==> config.mk <==
export PLATFORM = asap7
export DESIGN_NAME = fprti_issue_ctrl
export DESIGN_NICKNAME = d
export VERILOG_FILES = /design/src/rtl/fprti_issue_ctrl.sv
export SDC_FILE = /design/constraint.sdc
export NUM_CORES = 1
export LEC_CHECK = 0
export ABC_AREA = 0
export BUFFER_PORTS_ARGS = -buffer_cell BUFx2_ASAP7_75t_R
export CAP_MARGIN = 20
export CORE_ASPECT_RATIO = 0.75
export CORE_MARGIN = 2
export CORE_UTILIZATION = 52
export CORNER = BC
export CTS_BUF_LIST = BUFx4_ASAP7_75t_R
export DETAILED_ROUTE_END_ITERATION = 10
export PLACE_DENSITY_LB_ADDON = 0.25
export RECOVER_POWER = 25
export SKIP_LAST_GASP = 1
export SYNTH_ARGS = -nofsm -noshare
export SYNTH_HDL_FRONTEND = slang
export SYNTH_SLANG_ARGS = --single-unit
==> constraint.sdc <==
# times in ps, capacitances in fF
create_clock -name clk -period 960 [get_ports clk]
set_input_delay 48 -clock clk [delete_from_list [all_inputs] [get_ports clk]]
set_output_delay 48 -clock clk [all_outputs]
set_load 5 [all_outputs]
==> src/rtl/fprti_issue_ctrl.sv <==
// Initiator for the FPRTI intersector: gathers 15 operand words, issues a one-cycle input_valid,
// then captures the result (or a timeout abort) and holds it until the host accepts it.
module fprti_issue_ctrl #(
    parameter int NUM_FPRTI_REGS = 15,
    parameter int TIMEOUT_CYCLES = 256
) (
    input  logic                         clk,
    input  logic                         rst_n,
    input  logic                         wr_valid_i,
    input  logic [3:0]                   wr_addr_i,
    input  logic [31:0]                  wr_data_i,
    output logic                         wr_ready_o,
    input  logic                         go_i,
    output logic                         busy_o,
    output logic                         err_incomplete_o,
    output logic [NUM_FPRTI_REGS*32-1:0] fprti_regs_o,
    output logic                         input_valid_o,
    input  logic                         output_valid_i,
    input  logic [31:0]                  return_i,
    output logic [31:0]                  result_o,
    output logic                         result_valid_o,
    input  logic                         result_ready_i,
    output logic                         err_timeout_o
);
    localparam int CW = $clog2(TIMEOUT_CYCLES + 1);

    typedef enum logic [1:0] {IDLE, ISSUE, WAIT, HOLD} state_t;

    state_t                    state;
    logic [NUM_FPRTI_REGS-1:0] mask;
    logic [CW-1:0]             cnt;
    logic [31:0]               regs [NUM_FPRTI_REGS];
    logic                      addr_ok;

    assign addr_ok = ({28'd0, wr_addr_i} < 32'(NUM_FPRTI_REGS));

    for (genvar g = 0; g < NUM_FPRTI_REGS; g++) begin : g_regs_out
        assign fprti_regs_o[g*32 +: 32] = regs[g];
    end

    // Reset is active-high despite the name. wr_ready_o doubles as the "accepting" flag,
    // so the first cycle after reset neither takes writes nor judges go.
    always_ff @(posedge clk or posedge rst_n) begin
        if (rst_n) begin
            state            <= IDLE;
            mask             <= '0;
            cnt              <= '0;
            wr_ready_o       <= 1'b0;
            busy_o           <= 1'b0;
            err_incomplete_o <= 1'b0;
            input_valid_o    <= 1'b0;
            result_o         <= '0;
            result_valid_o   <= 1'b0;
            err_timeout_o    <= 1'b0;
            for (int i = 0; i < NUM_FPRTI_REGS; i++) regs[i] <= '0;
        end else begin
            input_valid_o    <= 1'b0;
            err_incomplete_o <= 1'b0;
            case (state)
                IDLE: begin
                    wr_ready_o <= 1'b1;
                    if (wr_ready_o && wr_valid_i && addr_ok) begin
                        regs[wr_addr_i] <= wr_data_i;
                        mask[wr_addr_i] <= 1'b1;
                    end
                    // go is judged on the mask as it stood before any same-cycle write
                    if (wr_ready_o && go_i) begin
                        if (&mask) begin
                            state         <= ISSUE;
                            mask          <= '0;
                            cnt           <= '0;
                            err_timeout_o <= 1'b0;
                            input_valid_o <= 1'b1;
                            busy_o        <= 1'b1;
                            wr_ready_o    <= 1'b0;
                        end else begin
                            err_incomplete_o <= 1'b1;
                        end
                    end
                end
                ISSUE: begin
                    state <= WAIT;
                    cnt   <= cnt + 1'b1;
                end
                WAIT: begin
                    cnt <= cnt + 1'b1;
                    if (output_valid_i) begin
                        result_o       <= return_i;
                        result_valid_o <= 1'b1;
                        state          <= HOLD;
                    end else if (cnt == CW'(TIMEOUT_CYCLES - 1)) begin
                        result_o       <= '0;
                        err_timeout_o  <= 1'b1;
                        result_valid_o <= 1'b1;
                        state          <= HOLD;
                    end
                end
                HOLD: begin
                    if (result_ready_i) begin
                        result_valid_o <= 1'b0;
                        busy_o         <= 1'b0;
                        wr_ready_o     <= 1'b1;
                        state          <= IDLE;
                    end
                end
                default: state <= IDLE;
            endcase
        end
    end
endmodule

==> impl_metrics.yaml, run 1 <==
grt:
  gr-total-overflow: 0
  grt_max_degree: 138
  grt_pass1_vias: 24800
  grt_first_pass_wirelength_um: 15800
  grtUsageTotal_pct: 14.1
route:
  drc: 0
  vias_per_cell: 7.58
  wl_m3_um: 5140
  ant_nets: 0
  wirelength_um: 11100
  drt-m2-wl_um: 3250
  dr_wl_m4_um: 2130
  wl_per_cell_um: 2.93
  dr.pass1.iters: 5
  drt_iter0_markers: 780
  vias: 28700
  top_layer: "M6"
sta:
  max_slew_margin_pct: -191
  fin_setup_tns_ps: 0
  hold_violations: 0
  worstMarginPinSlew_ps: 930
  finalCritPeriodShare_pct: 67.4
  final_max_slew_viol_count: 355
  min_period_ps: 647
  clock_skew_ps: 5.63
  rsz0062_at_grt: "false"
  max_freq_mhz: 1550
  finalSetupViolCount: 0
synthesis:
  synth.distinct_cells: 37
  synth_commonest_cells: "544 x DFFASRHQNx1, 534 x INVx1, 497 x OA21x2, 261 x OR3x1, 230 x AO21x1"
  netlist_instances: 2402
  synth.cell_area_um2: 355
  synth_top_area_share_pct: 58.2
  yosysTopAreaCell: "DFFASRHQNx1"
  yosysMostFrequentCell: "DFFASRHQNx1"
  synth.avg_cell_area_um2: 0.148
  synth_warnings: 1
  ys_ff_latch: 544
  ys_seq_area_share_pct: 58.2
  async_reset_ff_share_pct: 100
  ys.flop_type: "DFFASRHQNx1"
  synthTopCellsByArea: "DFFASRHQNx1 58%, OA21x2 14%, INVx1 6.6%, OR3x1 6.4%, AO21x1 5.7%"
die:
  die_h_um: 26.6
  io-pin-count: 592
  dieArea_um2: 909
  fp.dieW_um: 34.2
  core-area_um2: 674
  start_util_pct: 52.6
  row_count: 83
layout:
  final_util_pct: 64.2
  syn_to_final_growth_pct: 22.0
  final_layout_size_suffix_gt1_share_pct: 38.2
  multi_input_area_um2: 109
  regArea_um2: 206
  antenna_cells: 0
  final_nets: 3603
  fill_cells: 3583
worst_setup_path:
  crit_buf_inv: 5
  r2r_slack_ps: 510
  start_kind: "primary input"
  crit_path_max_fanout: 137
  r2r_end: "fprti_regs_o[29]"
  cp.arrival_ps: 755
  worst-setup-path-type: "primary input to async pin"
  crit_path_cell_trace: "BUFx2 -> BUFx2 -> BUFx2 -> INVx1 -> BUFx2"
  crit_top_cell: "BUFx2"
  cp_slowest_cell: "INVx1"
  crit_path_end_kind: "async pin"
  reg2reg_depth: 4
  max_stage_delay_ps: 317
  worstReg2RegStart: "state[0]"
  required_ps: 1068
  crit_family: "buffers and inverters"
status:
  violations: "capacitance limit, slew limit"
  outcome: "complete, but fails checks"
worst_hold_path:
  hold_depth: 4
  hold_class: "primary input to flip-flop"
  min_to: "result_o[3]"
  worstHoldStart: "return_i[3]"
clocking:
  cts_htree_levels: 3
  insertion_delay_ps: 80
  clkTransAtPathRegs_ps: 14
  cts_num_sinks: 544
  cts-buffers-inserted: 88
  ctsLongestPathBuffers: 3
  cts_resized: 0
  root_buffer: "BUFx4"
  cts_tree: "done"
pwr:
  power_frac_seq_pct: 34.1
  ir_drop_mv: 5.38
  swShare_pct: 41.5
  pwr-share-clk_pct: 12.9
  switching_power_uw: 1910
  p_int_uw: 2700
  power_leakage_uw: 0.184
  power_frac_comb_pct: 53.1
  p_per_area_nw_per_um2: 10700
run:
  max-cap-violations: 3
placed_design:
  port_buffers: 591
  gp_congestion: 0.590
  dp_hpwl_um: 7540
## repair_timing
| action | CTS | global route |
|---|---|---|
| setup buffers | 0 | 0 |
| endpoints found under the hold margin | 40 | 2 |
| hold buffers | 88 | 2 |
| endpoints found under the setup margin | 0 | 0 |
## worst max-delay path by stage
stage	cells after the start	from	slack, ps	to
6_report	5	rst_n	313	fprti_regs_o[271]
5_1_grt	5	rst_n	313	fprti_regs_o[17]
4_1_cts	4	state[0]	557	fprti_regs_o[119]
3_5_place_dp	4	state[0]	560	fprti_regs_o[119]
3_3_place_gp	4	state[0]	570	fprti_regs_o[115]
2_1_floorplan	1	rst_n	390	busy_o
## routing by layer
metal	vias up	track usage, %
M1	9395	-
M2	15700	31.9
M3	3044	27.4
M4	544	6.51
M5	6	4.09
M6	0	0
M7	-	0
## power groups by stage
stage / Combinational [uW] / Clock (uW) / Sequential (uW)
2_1_floorplan: 1770 / 0 / 1580
3_3_place_gp: 2400 / 0 / 1580
3_5_place_dp: 2410 / 0 / 1590
4_1_cts: 2450 / 592 / 1570
5_1_grt: 2530 / 621 / 1590
6_report: 2450 / 595 / 1570
## cells in the final DEF, fill, tap and decap left out, drive strengths merged, types with 3 or more instances in the layout
| cell type | count |
|---|---|
| TIEHI | 544 |
| AO32 | 34 |
| OR4 | 8 |
| AND2 | 14 |
| AND5 | 3 |
| AO21 | 230 |
| OAI21 | 4 |
| INV | 558 |
| NOR2 | 17 |
| OR2 | 4 |
| AND3 | 5 |
| NAND2 | 16 |
| OA21 | 497 |
| OR3 | 263 |
| DFFASRHQN | 544 |
| AOI21 | 9 |
| OR5 | 4 |
| BUF | 806 |
## through the flow
stage / cells / setup WS [ps] / total power [uW] / cell area [um^2] / hold slack, ps
2_1_floorplan: 2945 / 390 / 3350 / 378 / 37.3
3_3_place_gp: 3557 / 570 / 3980 / 413 / 39.0
3_5_place_dp: 3557 / 560 / 4000 / 413 / 39.6
4_1_cts: 3781 / 557 / 4600 / 433 / 0.0964
5_1_grt: 3783 / 313 / 4740 / 432 / 0.0336
6_report: 3783 / 313 / 4610 / 432 / 5.78
## flip-flops by register name, summed over array words and instances (netlist names)
name and cells:
result_valid_o 1, cnt 9, wr_ready_o 1, mask 15, err_incomplete_o 1, input_valid_o 1
err_timeout_o 1, fprti_regs_o 480, busy_o 1, result_o 32, state 2
## cell families (layout without fill, tap and decap cells)
kind of cell,after synthesis,after routing,synth area share (%)
other,1,544,0.0123
buffers and inverters,734,1364,11.0
AOI/OAI and AO/OA,781,781,21.9
and+or+nand+nor,338,338,8.76
DFF,544,544,58.2
xor gates and xnor gates,3,3,0.136
adders and majority gates,1,1,0.0370
## cell type report
cell class / instances / area share [%]
Sequential cell: 544 / 47.7
Multi-Input combinational cell: 1123 / 25.3
Timing Repair Buffer: 693 / 11.7
Tie cell: 544 / 5.50
Inverter: 535 / 5.41
Clock buffer: 113 / 2.67
Tap cell: 208 / 1.40
Clock inverter: 23 / 0.324
## worst register-to-register path, delay by kind of cell, from the launching register on
kind	cells	stage delay [ps]
AOI/OAI and AO/OA	1	71
and+or+nand+nor	3	288
DFF	1	83
No activity file was read; power rests on OpenSTA's default activity.
==> inputs of run 2 (changes only) <==
--- a/config.mk
+++ b/config.mk
@@ -5,12 +5,12 @@
 export SDC_FILE = /design/constraint.sdc
 export NUM_CORES = 1
 export LEC_CHECK = 0
-export ABC_AREA = 0
+export ABC_AREA = 1
 export BUFFER_PORTS_ARGS = -buffer_cell BUFx2_ASAP7_75t_R
 export CAP_MARGIN = 20
 export CORE_ASPECT_RATIO = 0.75
 export CORE_MARGIN = 2
-export CORE_UTILIZATION = 52
+export CORE_UTILIZATION = 51
 export CORNER = BC
 export CTS_BUF_LIST = BUFx4_ASAP7_75t_R
 export DETAILED_ROUTE_END_ITERATION = 10
==> constraint.sdc (replaced) <==
# times in ps, capacitances in fF
create_clock -name clk -period 529 [get_ports clk]
set_input_delay 26.45 -clock clk [delete_from_list [all_inputs] [get_ports clk]]
set_output_delay 26.45 -clock clk [all_outputs]
set_load 5 [all_outputs]
==> run 2 against run 1 <==
  * The run still ends with capacitance limit, slew limit unresolved
  * Cell count increased by 8.8%
  * Global-route usage decreased by 0.89 points
  * Utilization increased by 2.4 points
  * Critical path depth increased by 2
  * Die area increased by 0.52%
  * Sequential share of layout area decreased by 1.9 points
  * Flip-flop and latch count unchanged
  * Power increased by 33%
==> impl_metrics.yaml, run 2 <==
sta:
  finalCritPeriodShare_pct: 68.5
  finalSetupViolCount: 0
  min_period_ps: 362
  rsz0062_at_grt: "false"
  max_freq_mhz: 2760
  final_max_slew_viol_count: 211
  clock_skew_ps: 6.06
  worstMarginPinSlew_ps: 417
  fin_setup_tns_ps: 0
  setup_ws_ps: 167
  max_slew_margin_pct: -30.4
  hold_violations: 0
die:
  dieArea_um2: 914
  core-area_um2: 676
  die_h_um: 26.7
  io-pin-count: 592
  row_count: 83
  start_util_pct: 51.7
  fp.dieW_um: 34.2
route:
  dr_wl_m4_um: 1550
  wl_m3_um: 5200
  wirelength_um: 10400
  ant_nets: 0
  dr.pass1.iters: 4
  drt_iter0_markers: 736
  drt-m2-wl_um: 3050
  vias: 27700
  vias_per_cell: 6.74
  wl_per_cell_um: 2.52
  drc: 0
layout:
  final_util_pct: 66.5
  syn_to_final_growth_pct: 28.7
  final_nets: 3921
  layout_commonest_cell: "BUFx2"
  fill_cells: 3362
  final_layout_size_suffix_gt1_share_pct: 28.8
  antenna_cells: 0
  layout_common_cells: "923 x BUFx2, 607 x INVx1, 544 x DFFASRHQNx1, 544 x TIEHIx1, 452 x AO21x1"
  largest_reg_flops: 480
placed_design:
  dp_hpwl_um: 7100
  gp_congestion: 0.581
  port_buffers: 591
  dpl_worst_slack_ps: 251
status:
  outcome: "complete, but fails checks"
  violations: "capacitance limit, slew limit"
clocking:
  post-cts-setup-buffers: 0
  clkTransAtPathRegs_ps: 14
  root_buffer: "BUFx4"
  cts-buffers-inserted: 88
  cts_num_sinks: 544
  insertion_delay_ps: 81
  cts_htree_levels: 3
  cts_tree: "done"
  ctsLongestPathBuffers: 3
  cts_hold_buf: 326
pwr:
  power_frac_seq_pct: 36.7
  switching_power_uw: 2560
  swShare_pct: 41.6
  ir_drop_mv: 6.85
  power_leakage_uw: 0.209
  p_per_area_nw_per_um2: 13700
  pwr-share-clk_pct: 19.2
  power_frac_comb_pct: 44.1
  p_int_uw: 3600
worst_setup_path:
  cp.arrival_ps: 468
  cp_slowest_cell: "BUFx2"
  crit_family: "buffers and inverters"
  crit_top_cell: "BUFx2"
  crit_path_cell_trace: "BUFx2 -> BUFx2 -> BUFx2 -> BUFx2 -> BUFx2 -> INVx1 -> BUFx2"
  required_ps: 635
  crit_path_max_fanout: 116
  start_kind: "primary input"
  crit_path_end_kind: "async pin"
  crit_buf_inv: 7
  worst-setup-path-type: "primary input to async pin"
  max_stage_delay_ps: 159
synthesis:
  ys_ff_latch: 544
  netlist_instances: 2395
  ys.flop_type: "DFFASRHQNx1"
  ys_seq_area_share_pct: 58.9
  yosysTopAreaCell: "DFFASRHQNx1"
  synth.avg_cell_area_um2: 0.146
  synth.cell_area_um2: 350
  synth_top_area_share_pct: 58.9
  synth.distinct_cells: 28
  yosysMostFrequentCell: "INVx1"
  async_reset_ff_share_pct: 100
  synth_warnings: 1
  synth_commonest_cells: "607 x INVx1, 544 x DFFASRHQNx1, 452 x AO21x1, 408 x NOR2x1, 69 x AND3x1"
  synthTopCellsByArea: "DFFASRHQNx1 59%, AO21x1 11%, NOR2x1 10%, INVx1 7.6%, AND3x1 1.7%"
grt:
  grtUsageTotal_pct: 13.2
  grt_pass1_vias: 24700
  grt_max_degree: 117
  gr-total-overflow: 0
  grt_first_pass_wirelength_um: 15000
run:
  max-cap-violations: 2
worst_hold_path:
  hold_class: "primary input to flip-flop"
run 2: per-stage QoR:
step | total power [uW] | hold slack (ps) | std cells | instance area, um^2
floorplan | 4060 | 27.5 | 2938 | 374
global placement | 4820 | 37.3 | 3639 | 412
detailed placement | 4850 | 37.6 | 3639 | 412
CTS | 6140 | 0.130 | 4117 | 451
global route | 6320 | 1.43 | 4117 | 450
finish | 6160 | 5.80 | 4117 | 450
run 2: power by group through the flow:
stage               Sequential (uW)  Combinational (uW)  Clock, uW
global placement               2280                2550          0
floorplan                      2270                1800          0
finish                         2260                2710       1180
global route                   2280                2810       1240
CTS                            2250                2710       1180
detailed placement             2280                2560          0
run 2: cell families (layout without fill, tap and decap cells):
family | Yosys count | after routing | synth area share, %
simple gates | 565 | 565 | 14.4
other cells | 1 | 544 | 0.0125
flops | 544 | 544 | 58.9
buf+inv | 729 | 1700 | 11.6
compound gates | 556 | 556 | 15.0
run 2: per-layer routing:
layer	GRT usage, %	up-vias	share of wire (%)
M7	0	-	0
M6	0	0	0.019
M5	4.05	7	5.6
M4	5.11	569	15
M3	28.3	2733	50
M2	27.4	14900	29
M1	-	9544	-
run 2: final timing paths:
path	startpoint	end	slack, ps	cells after the start
min	wr_data_i[31]	fprti_regs_o[95]	6	5
min in group asynchronous	rst_n	fprti_regs_o[143]	86	6
max in group clk	wr_ready_o	fprti_regs_o[87]	220	6
max reg2reg	wr_ready_o	fprti_regs_o[87]	220	6
max	rst_n	fprti_regs_o[323]	167	7
min reg2reg	fprti_regs_o[368]	fprti_regs_o[368]	38	1
run 2: final cells by class:
| class | count | area (um^2) | area share [%] |
|---|---|---|---|
| Tie cell | 544 | 23.8 | 5.29 |
| Tap cell | 208 | 6.07 | 1.35 |
| Multi-Input combinational cell | 1121 | 104 | 23.0 |
| Clock inverter | 17 | 1.06 | 0.236 |
| Timing Repair Buffer | 939 | 69.0 | 15.3 |
| Inverter | 609 | 26.7 | 5.92 |
| Sequential cell | 544 | 206 | 45.8 |
| Clock buffer | 135 | 13.8 | 3.06 |
run 2: worst reg2reg max path: cells and delay by family, from the launching register on:
kind | cells | stage delay (ps)
AND/OR/NAND/NOR | 3 | 206
AO/OA/AOI/OAI | 1 | 20
buffers and inverters | 2 | 29
flip-flops | 1 | 48
